$ cat src/rtl/bnn_pkg.sv
// Shared definitions for the bnn_acc_relu_array accumulate-and-activate block.
// Holds the FSM and op encodings, the default widths, and a small helper
// used for the saturating beat counter.
package bnn_pkg;

    // FSM state encoding, kept as plain constants for legacy tools
    localparam logic [0:0] ST_ACCUM = 1'b0;
    localparam logic [0:0] ST_HOLD  = 1'b1;

    // Per-beat operation applied to every lane
    localparam logic [0:0] OP_ADD = 1'b0;
    localparam logic [0:0] OP_SUB = 1'b1;

    // Default geometry of the array
    localparam int LANES_DEF = 4;
    localparam int ACC_W_DEF = 12;
    localparam int CNT_W_DEF = 10;

    // Widest counter the helper below supports
    localparam int CNT_W_MAX = 32;

    // Increment that sticks at all-ones instead of wrapping back to zero
    function automatic logic [CNT_W_MAX-1:0] sat_inc(input logic [CNT_W_MAX-1:0] value,
                                                     input logic [CNT_W_MAX-1:0] max_value);
        logic [CNT_W_MAX-1:0] result;
        if (value >= max_value) begin
            result = max_value;
        end else begin
            result = value + 1'b1;
        end
        return result;
    endfunction

endpackage

$ cat src/rtl/bnn_acc_relu_array_if.sv
// Stream interface of the bnn_acc_relu_array block: the input beat channel
// (valid/ready with per-lane bits, op and last) and the result channel
// (valid/ready with packed ReLU data and beat count).
// The master modport is the upstream/downstream environment, the slave
// modport is the accumulator block itself.
interface bnn_acc_relu_array_if #(
    parameter int LANES = 4,
    parameter int ACC_W = 12,
    parameter int CNT_W = 10
);

    logic                   in_valid;
    logic                   in_ready;
    logic [LANES-1:0]       in_bits;
    logic [0:0]             in_op;
    logic                   in_last;

    logic                   out_valid;
    logic                   out_ready;
    logic [LANES*ACC_W-1:0] out_data;
    logic [CNT_W-1:0]       out_cnt;

    modport master (
        output in_valid,
        input  in_ready,
        output in_bits,
        output in_op,
        output in_last,
        input  out_valid,
        output out_ready,
        input  out_data,
        input  out_cnt
    );

    modport slave (
        input  in_valid,
        output in_ready,
        input  in_bits,
        input  in_op,
        input  in_last,
        output out_valid,
        input  out_ready,
        output out_data,
        output out_cnt
    );

endinterface

$ cat src/rtl/bnn_sat_lane.sv
// One accumulator lane: adds or subtracts a single bit to the signed
// accumulator with clamping at the two's complement limits, and provides
// the ReLU of that clamped result for the output register.
module bnn_sat_lane
    import bnn_pkg::*;
#(
    parameter int ACC_W = ACC_W_DEF
) (
    input  logic [ACC_W-1:0] acc_i,
    input  logic             bit_i,
    input  logic [0:0]       op_i,
    output logic [ACC_W-1:0] sum_o,
    output logic [ACC_W-1:0] relu_o
);

    localparam logic [ACC_W-1:0] MAX_VAL = {1'b0, {(ACC_W-1){1'b1}}};
    localparam logic [ACC_W-1:0] MIN_VAL = {1'b1, {(ACC_W-1){1'b0}}};

    logic [ACC_W:0] delta;
    logic [ACC_W:0] wide_sum;

    // One guard bit catches overflow; a disagreeing guard and sign bit selects the clamp
    always_comb begin
        delta = '0;
        if (bit_i) begin
            delta = (op_i == OP_SUB) ? {(ACC_W+1){1'b1}} : {{ACC_W{1'b0}}, 1'b1};
        end
        wide_sum = {acc_i[ACC_W-1], acc_i} + delta;
        sum_o    = wide_sum[ACC_W-1:0];
        if (wide_sum[ACC_W] != wide_sum[ACC_W-1]) begin
            sum_o = wide_sum[ACC_W] ? MIN_VAL : MAX_VAL;
        end
        relu_o = sum_o[ACC_W-1] ? '0 : sum_o;
    end

endmodule

$ cat src/rtl/bnn_acc_relu_array.sv
// Multi-lane accumulate-and-activate unit. Each lane accumulates +/-1 terms
// per accepted beat; the beat flagged last latches the ReLU of every lane
// plus the beat count into a held output until the downstream takes it.
// Optional build macro: ACC_BIAS_EN adds a per-lane bias port that is used as
// the accumulator start value at every reload (soft clear or output handshake).
module bnn_acc_relu_array
    import bnn_pkg::*;
#(
    parameter int LANES = LANES_DEF,
    parameter int ACC_W = ACC_W_DEF,
    parameter int CNT_W = CNT_W_DEF
) (
    input  logic                   clk,
    input  logic                   rst_n,
    input  logic                   clr,
`ifdef ACC_BIAS_EN
    input  logic [LANES*ACC_W-1:0] bias,
`endif
    bnn_acc_relu_array_if.slave    bus
);

    localparam logic [CNT_W-1:0] CNT_MAX = {CNT_W{1'b1}};

    logic [0:0]             state_q;
    logic [0:0]             state_d;
    logic [CNT_W-1:0]       cnt_q;
    logic [CNT_W-1:0]       cnt_d;
    logic [CNT_W-1:0]       cnt_inc;
    logic [ACC_W-1:0]       acc_q     [LANES];
    logic [ACC_W-1:0]       acc_d     [LANES];
    logic [ACC_W-1:0]       lane_sum  [LANES];
    logic [ACC_W-1:0]       lane_relu [LANES];
    logic [ACC_W-1:0]       start_val [LANES];
    logic [LANES*ACC_W-1:0] out_data_q;
    logic [LANES*ACC_W-1:0] out_data_d;
    logic [CNT_W-1:0]       out_cnt_q;
    logic [CNT_W-1:0]       out_cnt_d;
    logic [CNT_W_MAX-1:0]   cnt_inc_wide;
    logic                   beat_xfer;
    logic                   out_xfer;

    for (genvar g = 0; g < LANES; g++) begin : g_lane
        bnn_sat_lane #(
            .ACC_W (ACC_W)
        ) u_lane (
            .acc_i  (acc_q[g]),
            .bit_i  (bus.in_bits[g]),
            .op_i   (bus.in_op),
            .sum_o  (lane_sum[g]),
            .relu_o (lane_relu[g])
        );

`ifdef ACC_BIAS_EN
        assign start_val[g] = bias[g*ACC_W +: ACC_W];
`else
        assign start_val[g] = '0;
`endif
    end

    assign beat_xfer = bus.in_valid && (state_q == ST_ACCUM);
    assign out_xfer  = (state_q == ST_HOLD) && bus.out_ready;

    // Counter increment that sticks at its maximum, widened through the package helper
    always_comb begin
        cnt_inc_wide = sat_inc(CNT_W_MAX'(cnt_q), CNT_W_MAX'(CNT_MAX));
        cnt_inc      = cnt_inc_wide[CNT_W-1:0];
    end

    // Next-state logic: soft clear wins, then beat accumulation, then output release
    always_comb begin
        state_d    = state_q;
        cnt_d      = cnt_q;
        out_data_d = out_data_q;
        out_cnt_d  = out_cnt_q;
        for (int i = 0; i < LANES; i++) begin
            acc_d[i] = acc_q[i];
        end

        if (clr) begin
            state_d = ST_ACCUM;
            cnt_d   = '0;
            for (int i = 0; i < LANES; i++) begin
                acc_d[i] = start_val[i];
            end
        end else if (beat_xfer) begin
            cnt_d = cnt_inc;
            for (int i = 0; i < LANES; i++) begin
                acc_d[i] = lane_sum[i];
            end
            if (bus.in_last) begin
                state_d   = ST_HOLD;
                out_cnt_d = cnt_inc;
                for (int i = 0; i < LANES; i++) begin
                    out_data_d[i*ACC_W +: ACC_W] = lane_relu[i];
                end
            end
        end else if (out_xfer) begin
            state_d = ST_ACCUM;
            cnt_d   = '0;
            for (int i = 0; i < LANES; i++) begin
                acc_d[i] = start_val[i];
            end
        end
    end

    // State, counter, lane accumulators and the held result register
    always_ff @(posedge clk or negedge rst_n) begin
        if (!rst_n) begin
            state_q    <= ST_ACCUM;
            cnt_q      <= '0;
            out_data_q <= '0;
            out_cnt_q  <= '0;
            for (int i = 0; i < LANES; i++) begin
                acc_q[i] <= '0;
            end
        end else begin
            state_q    <= state_d;
            cnt_q      <= cnt_d;
            out_data_q <= out_data_d;
            out_cnt_q  <= out_cnt_d;
            for (int i = 0; i < LANES; i++) begin
                acc_q[i] <= acc_d[i];
            end
        end
    end

    assign bus.in_ready  = (state_q == ST_ACCUM);
    assign bus.out_valid = (state_q == ST_HOLD);
    assign bus.out_data  = out_data_q;
    assign bus.out_cnt   = out_cnt_q;

endmodule
$ cat src/flat_wrapper.sv
// flat-port wrapper written by rule: the top's interface ports become plain ports
module bnn_acc_relu_array_flat import bnn_pkg::*;
#(
    parameter int LANES = LANES_DEF,
    parameter int ACC_W = ACC_W_DEF,
    parameter int CNT_W = CNT_W_DEF
)
  (clk, rst_n, clr, bus_in_valid, bus_in_ready, bus_in_bits, bus_in_op, bus_in_last, bus_out_valid, bus_out_ready, bus_out_data, bus_out_cnt);
  bnn_acc_relu_array_if #(.LANES(LANES), .ACC_W(ACC_W), .CNT_W(CNT_W)) bus_i ();
  input  logic clk;
  input  logic rst_n;
  input  logic clr;
  input wire logic [$bits(bus_i.in_valid)-1:0] bus_in_valid;
  output wire logic [$bits(bus_i.in_ready)-1:0] bus_in_ready;
  input wire logic [$bits(bus_i.in_bits)-1:0] bus_in_bits;
  input wire logic [$bits(bus_i.in_op)-1:0] bus_in_op;
  input wire logic [$bits(bus_i.in_last)-1:0] bus_in_last;
  output wire logic [$bits(bus_i.out_valid)-1:0] bus_out_valid;
  input wire logic [$bits(bus_i.out_ready)-1:0] bus_out_ready;
  output wire logic [$bits(bus_i.out_data)-1:0] bus_out_data;
  output wire logic [$bits(bus_i.out_cnt)-1:0] bus_out_cnt;
  assign bus_i.in_valid = bus_in_valid;
  assign bus_in_ready = bus_i.in_ready;
  assign bus_i.in_bits = bus_in_bits;
  assign bus_i.in_op = bus_in_op;
  assign bus_i.in_last = bus_in_last;
  assign bus_out_valid = bus_i.out_valid;
  assign bus_i.out_ready = bus_out_ready;
  assign bus_out_data = bus_i.out_data;
  assign bus_out_cnt = bus_i.out_cnt;
  bnn_acc_relu_array #(.LANES(LANES), .ACC_W(ACC_W), .CNT_W(CNT_W)) u_core (.clk(clk), .rst_n(rst_n), .clr(clr), .bus(bus_i));
endmodule
$ cat config.mk
export PLATFORM = asap7
export DESIGN_NAME = bnn_acc_relu_array_flat
export DESIGN_NICKNAME = d
export VERILOG_FILES = /design/src/rtl/bnn_pkg.sv /design/src/rtl/bnn_acc_relu_array_if.sv /design/src/rtl/bnn_sat_lane.sv /design/src/rtl/bnn_acc_relu_array.sv /design/src/flat_wrapper.sv
export SDC_FILE = /design/constraint.sdc
export NUM_CORES = 1
export LEC_CHECK = 0
export ABC_AREA = 1
export CAP_MARGIN = 20
export CORE_MARGIN = 1
export CORE_UTILIZATION = 64
export CORNER = BC
export CTS_CLUSTER_DIAMETER = 40
export DETAILED_ROUTE_END_ITERATION = 8
export DONT_BUFFER_PORTS = 1
export PLACE_DENSITY = 0.81
export SKIP_CTS_REPAIR_TIMING = 1
export SLEW_MARGIN = 40
export SYNTH_ARGS = -nofsm -noshare
export SYNTH_HDL_FRONTEND = slang
export SYNTH_SLANG_ARGS = --single-unit
$ cat constraint.sdc
# times in ps, capacitances in fF
create_clock -name clk -period 440 [get_ports clk]
set_input_delay 88 -clock clk [delete_from_list [all_inputs] [get_ports clk]]
set_output_delay 88 -clock clk [all_outputs]
set_load 0.5 [all_outputs]
==> flow_metrics.env, run 1 <==
export IMPL_syn_area_um2=110
export IMPL_dieWidth_um=15.1
export IMPL_drv_cap=0
export IMPL_ys_warn_count=1
export IMPL_wl_m3_mm=1.11
export IMPL_ys_top_cells_by_count="156 x INVx1, 113 x DFFASRHQNx1, 71 x OAI21x1"
export IMPL_peakVddDrop_mv=3.47
export IMPL_finalHoldViolations=0
export IMPL_top_layer="M5"
export IMPL_via_per_inst=7.27
export IMPL_cp_slowest_stage_delay_ps=50
export IMPL_hold_path_class="primary input to async pin"
export IMPL_synthFlopType="DFFASRHQNx1"
export IMPL_drtAntennaViolNets=0
export IMPL_start_util_pct=64.9
export IMPL_r2r_end="u_core.bus.out_data[13]$_DFFE_PN0P_"
export IMPL_ys_ff_latch=113
export IMPL_fin_crit_ps=353
export IMPL_rsz0062_at_grt="false"
export IMPL_synthSimpleGateAreaFrac_pct=12.5
export IMPL_place_congestion=0.568
export IMPL_cts_sinks=113
export IMPL_wl_per_cell_um=2.05
export IMPL_drive_gt1_share_pct=18.9
export IMPL_grt_pass1_wl_mm=3.39
export IMPL_r2r_cells=13
export IMPL_synth_top_area_share_pct=39.1
export IMPL_dr_wl_m4_um=245
export IMPL_rows=48
export IMPL_outcome="finished clean"
export IMPL_clock_latency_ps=62
export IMPL_vias=7460
export IMPL_synthDistinctLibCells=32
export IMPL_reg2reg_setup_slack_ps=94
export IMPL_power_uw=1370
export IMPL_synth_adder_area_share_pct=1.49
export IMPL_clock_root_buffer="BUFx4"
export IMPL_overflow=0
export IMPL_start_kind="primary input"
export IMPL_syn_avg_cell_area_um2=0.136
export IMPL_worst_ep_required_time_ps=483
export IMPL_critical_path_class="primary input to flop"
export IMPL_fmaxAchievable_mhz=2830
export IMPL_cp_end_kind="flop"
export IMPL_drt_total_wl_mm=2.11
export IMPL_core_area_um2=169
export IMPL_cp_max_fo=14
export IMPL_grtUsageTotal_pct=11.5
export IMPL_clk_pin_slew_ps=10
export IMPL_crit_chain="NAND2x2 -> XOR2x2 -> NOR2x1 -> AOI21x1 -> OAI21x1 -> AND2x2 -> OAI21x1 -> OA21x2 -> FAx1 -> AND2x2 -> INVx1 -> NAND2x1 -> AO22x1"
export IMPL_drtIter0Drc=207
export IMPL_yosysMostFrequentCell="INVx1"
export IMPL_worst_slew_pin_slew_ps=129
export IMPL_synth_comb_area_leader="compound AO/OA/AOI/OAI gates"
export IMPL_min_period_over_period_pct=80.3
export IMPL_synthToLayoutAreaGrowth_pct=10.5
export IMPL_slowest_stage="FAx1"
export IMPL_pin_count=71
export IMPL_setup_tns_final_ps=0
export IMPL_synth_xor_area_share_pct=8.84
export IMPL_setup_viol=0
export IMPL_reg2reg_from="u_core.acc_q[30]$_DFFE_PN0P_"
export IMPL_diodes=0
export IMPL_cp_arrival_ps=396
export IMPL_fin_nets=936
export IMPL_numPortBuffers=0
export IMPL_cp_top_family="simple AND/OR/NAND/NOR gates"
export IMPL_synth_top_cell_by_area="DFFASRHQNx1"
export IMPL_crit_start="bus_in_op"
export IMPL_cts_tree="built"
export IMPL_synthCells=804
export IMPL_hpwl_mm=1.54
export IMPL_dr_pass1_iters=4
export IMPL_htreeDepth=4
export IMPL_worst_path_buf_inv=1
export IMPL_cts_buffer_depth=2
export IMPL_final_max_slew_viol_count=0
export IMPL_relSlewSlack_pct=59.6
export IMPL_finClkSkew_ps=4.11
export IMPL_crit_cells=13
export IMPL_synthArstFlopShare_pct=100
export IMPL_power_leakage_uw=0.0596
export IMPL_drc=0
export IMPL_grt_max_degree=114
export IMPL_cts_inserted_buffers=17
export IMPL_fp_dieArea_um2=227
export IMPL_die_h_um=15.1
export IMPL_ys_seq_area_share_pct=39.1
export IMPL_wl_m2_um=702
export IMPL_synthTopCellsByArea="DFFASRHQNx1 39%, OAI21x1 7.6%, XOR2x2 7.3%"
export IMPL_synth_compound_area_share_pct=28.9
export IMPL_critical_path_endpoint="u_core.bus.out_data[13]$_DFFE_PN0P_"
export IMPL_powerDensity_nw_per_um2=11400
export IMPL_grt_pass1_vias=6958
[registers in the layout, summed over array words and instances (netlist names)]
register and count:
u_core.cnt_q 10, u_core.bus.out_data 44, u_core.bus.out_valid 1, u_core.acc_q 48, u_core.bus.out_cnt 10
[how the worst min path moves through the flow]
stage / endpoint / slack [ps] / depth (start not counted)
floorplan: u_core.acc_q[11]$_DFFE_PN0P_ / 36 / 1
global placement: u_core.acc_q[35]$_DFFE_PN0P_ / 37 / 1
detailed placement: u_core.acc_q[35]$_DFFE_PN0P_ / 38 / 1
CTS: u_core.acc_q[16]$_DFFE_PN0P_ / 9 / 0
global route: u_core.acc_q[16]$_DFFE_PN0P_ / 6 / 0
finish: u_core.acc_q[16]$_DFFE_PN0P_ / 9 / 0
[worst register-to-register path: stages (launching register included)]
cell and delay [ps]:
DFFASRHQNx1 44, INVx1 16, XOR2x2 32, NOR2x1 14, AOI21x1 13, OAI21x1 14
AND2x2 19, OAI21x1 12, OA21x2 21, FAx1 50, AND2x2 30, INVx1 28
NAND2x1 18, AO22x1 19
[power by group]
group / switching, uW / leakage, uW / internal [uW] / total, uW
Clock: 169 / 0.00526 / 338 / 507
Sequential: 48.4 / 0.0122 / 386 / 434
Combinational: 249 / 0.0422 / 184 / 433
[metal layers]
layer | global-route usage (%) | vias to the layer above
M7 | 0 | -
M4 | 3.86 | 65
M1 | - | 2696
M3 | 24.8 | 514
M6 | 0 | 0
M5 | 2.37 | 0
M2 | 25.1 | 4185
[cell type report]
cell class                      count  area (um2)
Clock buffer                       27        5.26
Clock inverter                      5       0.408
Fill cell                         795        47.6
Inverter                          160        7.07
Multi-Input combinational cell    499        56.7
Sequential cell                   113        42.8
Tap cell                           96        2.80
Tie cell                          117        5.12
Timing Repair Buffer                9       0.846
[cell usage in the layout, fill, tap and decap left out, types with 12 or more instances in the layout]
| master | count |
|---|---|
| NOR2x1 | 60 |
| OAI21x1 | 71 |
| DFFASRHQNx1 | 113 |
| XOR2x2 | 50 |
| AO22x1 | 18 |
| OA21x2 | 36 |
| BUFx10 | 16 |
| AO21x1 | 60 |
| TIEHIx1 | 113 |
| AO32x1 | 15 |
| AND2x2 | 29 |
| AND3x1 | 12 |
| AOI21x1 | 45 |
| NAND2x1 | 38 |
| INVx1 | 156 |
| OAI22x1 | 34 |
[logic make-up (layout without fill, tap and decap cells)]
group,Yosys count,count (layout)
AO/OA/AOI/OAI,280,280
XOR/XNOR,60,60
other,2,117
AND/OR/NAND/NOR,151,151
buffers and inverters,190,201
flip-flops,113,113
adder cells (fa/ha/maj),8,8
[through the flow]
stage	setup WS, ps	instances	area [um2]	utilization (%)	hold slack [ps]
after floorplan	42.4	919	115	-	36.4
after global placement	39.4	994	115	68.4	37.5
after detailed placement	32.3	994	115	68.4	37.9
after CTS	90.7	1026	121	71.8	8.71
after global routing	79.5	1026	121	71.8	5.86
final	86.9	1026	121	71.8	9.11
Power figures use the tool's default switching activity.
==> inputs of run 2 (changes only) <==
--- a/config.mk
+++ b/config.mk
@@ -8,12 +8,12 @@
 export ABC_AREA = 1
 export CAP_MARGIN = 20
 export CORE_MARGIN = 1
-export CORE_UTILIZATION = 64
+export CORE_UTILIZATION = 58
 export CORNER = BC
 export CTS_CLUSTER_DIAMETER = 40
 export DETAILED_ROUTE_END_ITERATION = 8
 export DONT_BUFFER_PORTS = 1
-export PLACE_DENSITY = 0.81
+export PLACE_DENSITY = 0.78
 export SKIP_CTS_REPAIR_TIMING = 1
 export SLEW_MARGIN = 40
 export SYNTH_ARGS = -nofsm -noshare
==> constraint.sdc (replaced) <==
# times in ps, capacitances in fF
create_clock -name clk -period 280 [get_ports clk]
set_input_delay 56 -clock clk [delete_from_list [all_inputs] [get_ports clk]]
set_output_delay 56 -clock clk [all_outputs]
set_load 0.5 [all_outputs]
==> run 2 against run 1 <==
  * Cell count is 14% higher
  * Sequential power is 55% higher
  * Final area is 12% higher
  * Setup slack worse by 110 ps
  * Non-clock buffer count is 144 higher
  * Worst hold slack worse by 8.4 ps
  * Core utilization is 1.5 points higher
  * Global-route usage hardly changed
  * The run now ends with negative setup slack unresolved
  * Register-to-register slack worse by 120 ps
  * Die area is 8.9% higher
  * Clock power is 46% higher
==> flow_metrics.env, run 2 (synthesis results as in run 1) <==
export IMPL_numPortBuffers=0
export IMPL_setup_tns_final_ps=-1259
export IMPL_r2r_cells=14
export IMPL_start_util_pct=59.4
export IMPL_powerDensity_nw_per_um2=16900
export IMPL_reg2reg_setup_slack_ps=-27
export IMPL_cp_slowest_stage_delay_ps=47
export IMPL_pwr_share_clk_pct=32.5
export IMPL_dr_pass1_iters=4
export IMPL_rows=50
export IMPL_layout_commonest_cell="INVx1"
export IMPL_outcome="finished with violations"
export IMPL_cp_max_fo=3
export IMPL_switching_share_pct=35.5
export IMPL_drive_gt1_share_pct=32.1
export IMPL_reg2reg_from="u_core.acc_q[5]$_DFFE_PN0P_"
export IMPL_drt_total_wl_mm=2.25
export IMPL_largest_register_ffs=48
export IMPL_hpwl_mm=1.64
export IMPL_r2r_end="u_core.acc_q[2]$_DFFE_PN0P_"
export IMPL_drtIter0Drc=176
export IMPL_dr_wl_m4_um=236
export IMPL_start_kind="flop"
export IMPL_cts_inserted_buffers=17
export IMPL_clk_pin_slew_ps=12
export IMPL_grt_max_degree=114
export IMPL_fin_nets=1080
export IMPL_crit_chain="INVx1 -> XOR2x2 -> NOR2x1 -> AOI21x1 -> OAI21x1 -> AND2x2 -> OAI21x1 -> OA21x2 -> FAx1 -> NOR2x1 -> INVx2 -> OA21x2 -> AO21x1 -> AO32x1"
export IMPL_use_m2_pct=26.4
export IMPL_worst_slew_pin_slew_ps=196
export IMPL_cp_end_kind="flop"
export IMPL_slowest_stage="FAx1"
export IMPL_grt_util_m4_pct=2.87
export IMPL_fmaxAchievable_mhz=3260
export IMPL_setup_viol=84
export IMPL_p_seq_share_pct=29.5
export IMPL_critical_path_class="flop to flop"
export IMPL_overflow=0
export IMPL_hold_path_class="primary input to async pin"
export IMPL_clock_root_buffer="BUFx4"
export IMPL_grt_pass1_vias=7478
export IMPL_worst_ep_required_time_ps=326
export IMPL_cts_buffer_depth=2
export IMPL_power_leakage_uw=0.0751
export IMPL_cp_top_family="compound AO/OA/AOI/OAI gates"
export IMPL_clock_latency_ps=62
export IMPL_dp_cells=1132
export IMPL_final_max_slew_viol_count=0
export IMPL_instances_no_fill=1174
export IMPL_relSlewSlack_pct=38.6
export IMPL_gr_max_usage_layer="M2"
export IMPL_power_uw=2280
export IMPL_rsz0062_at_grt="true"
export IMPL_internal_power_uw=1470
export IMPL_pwr_share_comb_pct=38.0
export IMPL_pin_count=71
export IMPL_grtUsageTotal_pct=11.5
export IMPL_core_area_um2=184
export IMPL_grt_pass1_wl_mm=3.67
export IMPL_vias=8045
export IMPL_via_per_inst=6.85
export IMPL_diodes=0
export IMPL_die_h_um=15.7
export IMPL_wl_m2_um=795
export IMPL_drc=0
export IMPL_cts_tree="built"
export IMPL_finClkSkew_ps=3.84
export IMPL_peakVddDrop_mv=5.87
export IMPL_cp_arrival_ps=353
export IMPL_cts_sinks=113
export IMPL_fin_crit_ps=307
export IMPL_fin_ws_ps=-27.0
export IMPL_grtUsagem3_pct=23.9
export IMPL_whs_ps=0.699
export IMPL_synthToLayoutAreaGrowth_pct=23.4
export IMPL_power_switching_uw=810
export IMPL_min_period_over_period_pct=110
export IMPL_layout_common_cells="143 x INVx1, 142 x BUFx3, 113 x DFFASRHQNx1, 113 x TIEHIx1, 71 x OAI21x1"
export IMPL_fillerInstances=898
export IMPL_drtAntennaViolNets=0
export IMPL_dieWidth_um=15.7
export IMPL_fp_dieArea_um2=248
export IMPL_drv_cap=0
export IMPL_largest_register="u_core.acc_q"
export IMPL_worst_path_buf_inv=2
export IMPL_place_congestion=0.569
export IMPL_finalHoldViolations=0
export IMPL_violations="negative setup slack"
export IMPL_wl_m3_mm=1.16
export IMPL_htreeDepth=4
export IMPL_wl_per_cell_um=1.92
==> run 2: cell types whose count changed in the layout (fill, tap and decap cells not counted), moves of 6 or more <==
cell / previous run / this run
NOR2x2: 2 / 8
BUFx3: 8 / 142
INVx1: 156 / 143
BUFx6f: 1 / 9
NOR2x1: 60 / 54
INVx2: 3 / 12
==> run 2: metal layers <==
metal / share of wire (%) / vias up
M1: - / 2983
M2: 35 / 4490
M3: 51 / 511
M4: 10 / 61
M5: 2.7 / 0
M6: 0 / 0
M7: 0 / -
==> run 2: final cells by class <==
type | count | area [um2] | area share, %
clock buffer | 22 | 4.36 | 3.23
clock inverter | 10 | 0.889 | 0.658
inverter | 160 | 7.39 | 5.47
multi-input combinational | 499 | 57.6 | 42.6
sequential | 113 | 42.8 | 31.7
tap | 100 | 2.92 | 2.16
tie | 117 | 5.12 | 3.79
timing repair buffer | 153 | 14.0 | 10.3
==> run 2: worst max path at each step <==
stage                                  from                      endpoint  cells after the start
5_1_grt        u_core.acc_q[30]$_DFFE_PN0P_  u_core.acc_q[26]$_DFFE_PN0P_                     15
4_1_cts        u_core.acc_q[30]$_DFFE_PN0P_  u_core.acc_q[26]$_DFFE_PN0P_                     14
3_5_place_dp                      bus_in_op  u_core.acc_q[26]$_DFFE_PN0P_                     14
2_1_floorplan                     bus_in_op   u_core.acc_q[2]$_DFFE_PN0P_                     16
3_3_place_gp                      bus_in_op  u_core.acc_q[26]$_DFFE_PN0P_                     14
6_report        u_core.acc_q[5]$_DFFE_PN0P_   u_core.acc_q[2]$_DFFE_PN0P_                     14
==> run 2: through the flow <==
step                utilization, %  instance area, um2  setup slack (ps)
floorplan                        -                 115             -76.3
global placement              69.5                 128             -42.5
detailed placement            69.5                 128             -45.8
CTS                           72.3                 133             -28.4
global route                  73.3                 135             -38.5
finish                        73.3                 135             -27.0
==> run 2: power groups by stage <==
stage	clock [uW]	sequential [uW]	combinational, uW
after floorplan	0	679	637
after global placement	0	679	824
after detailed placement	0	681	830
after CTS	745	673	835
after global routing	765	679	908
final	741	673	866
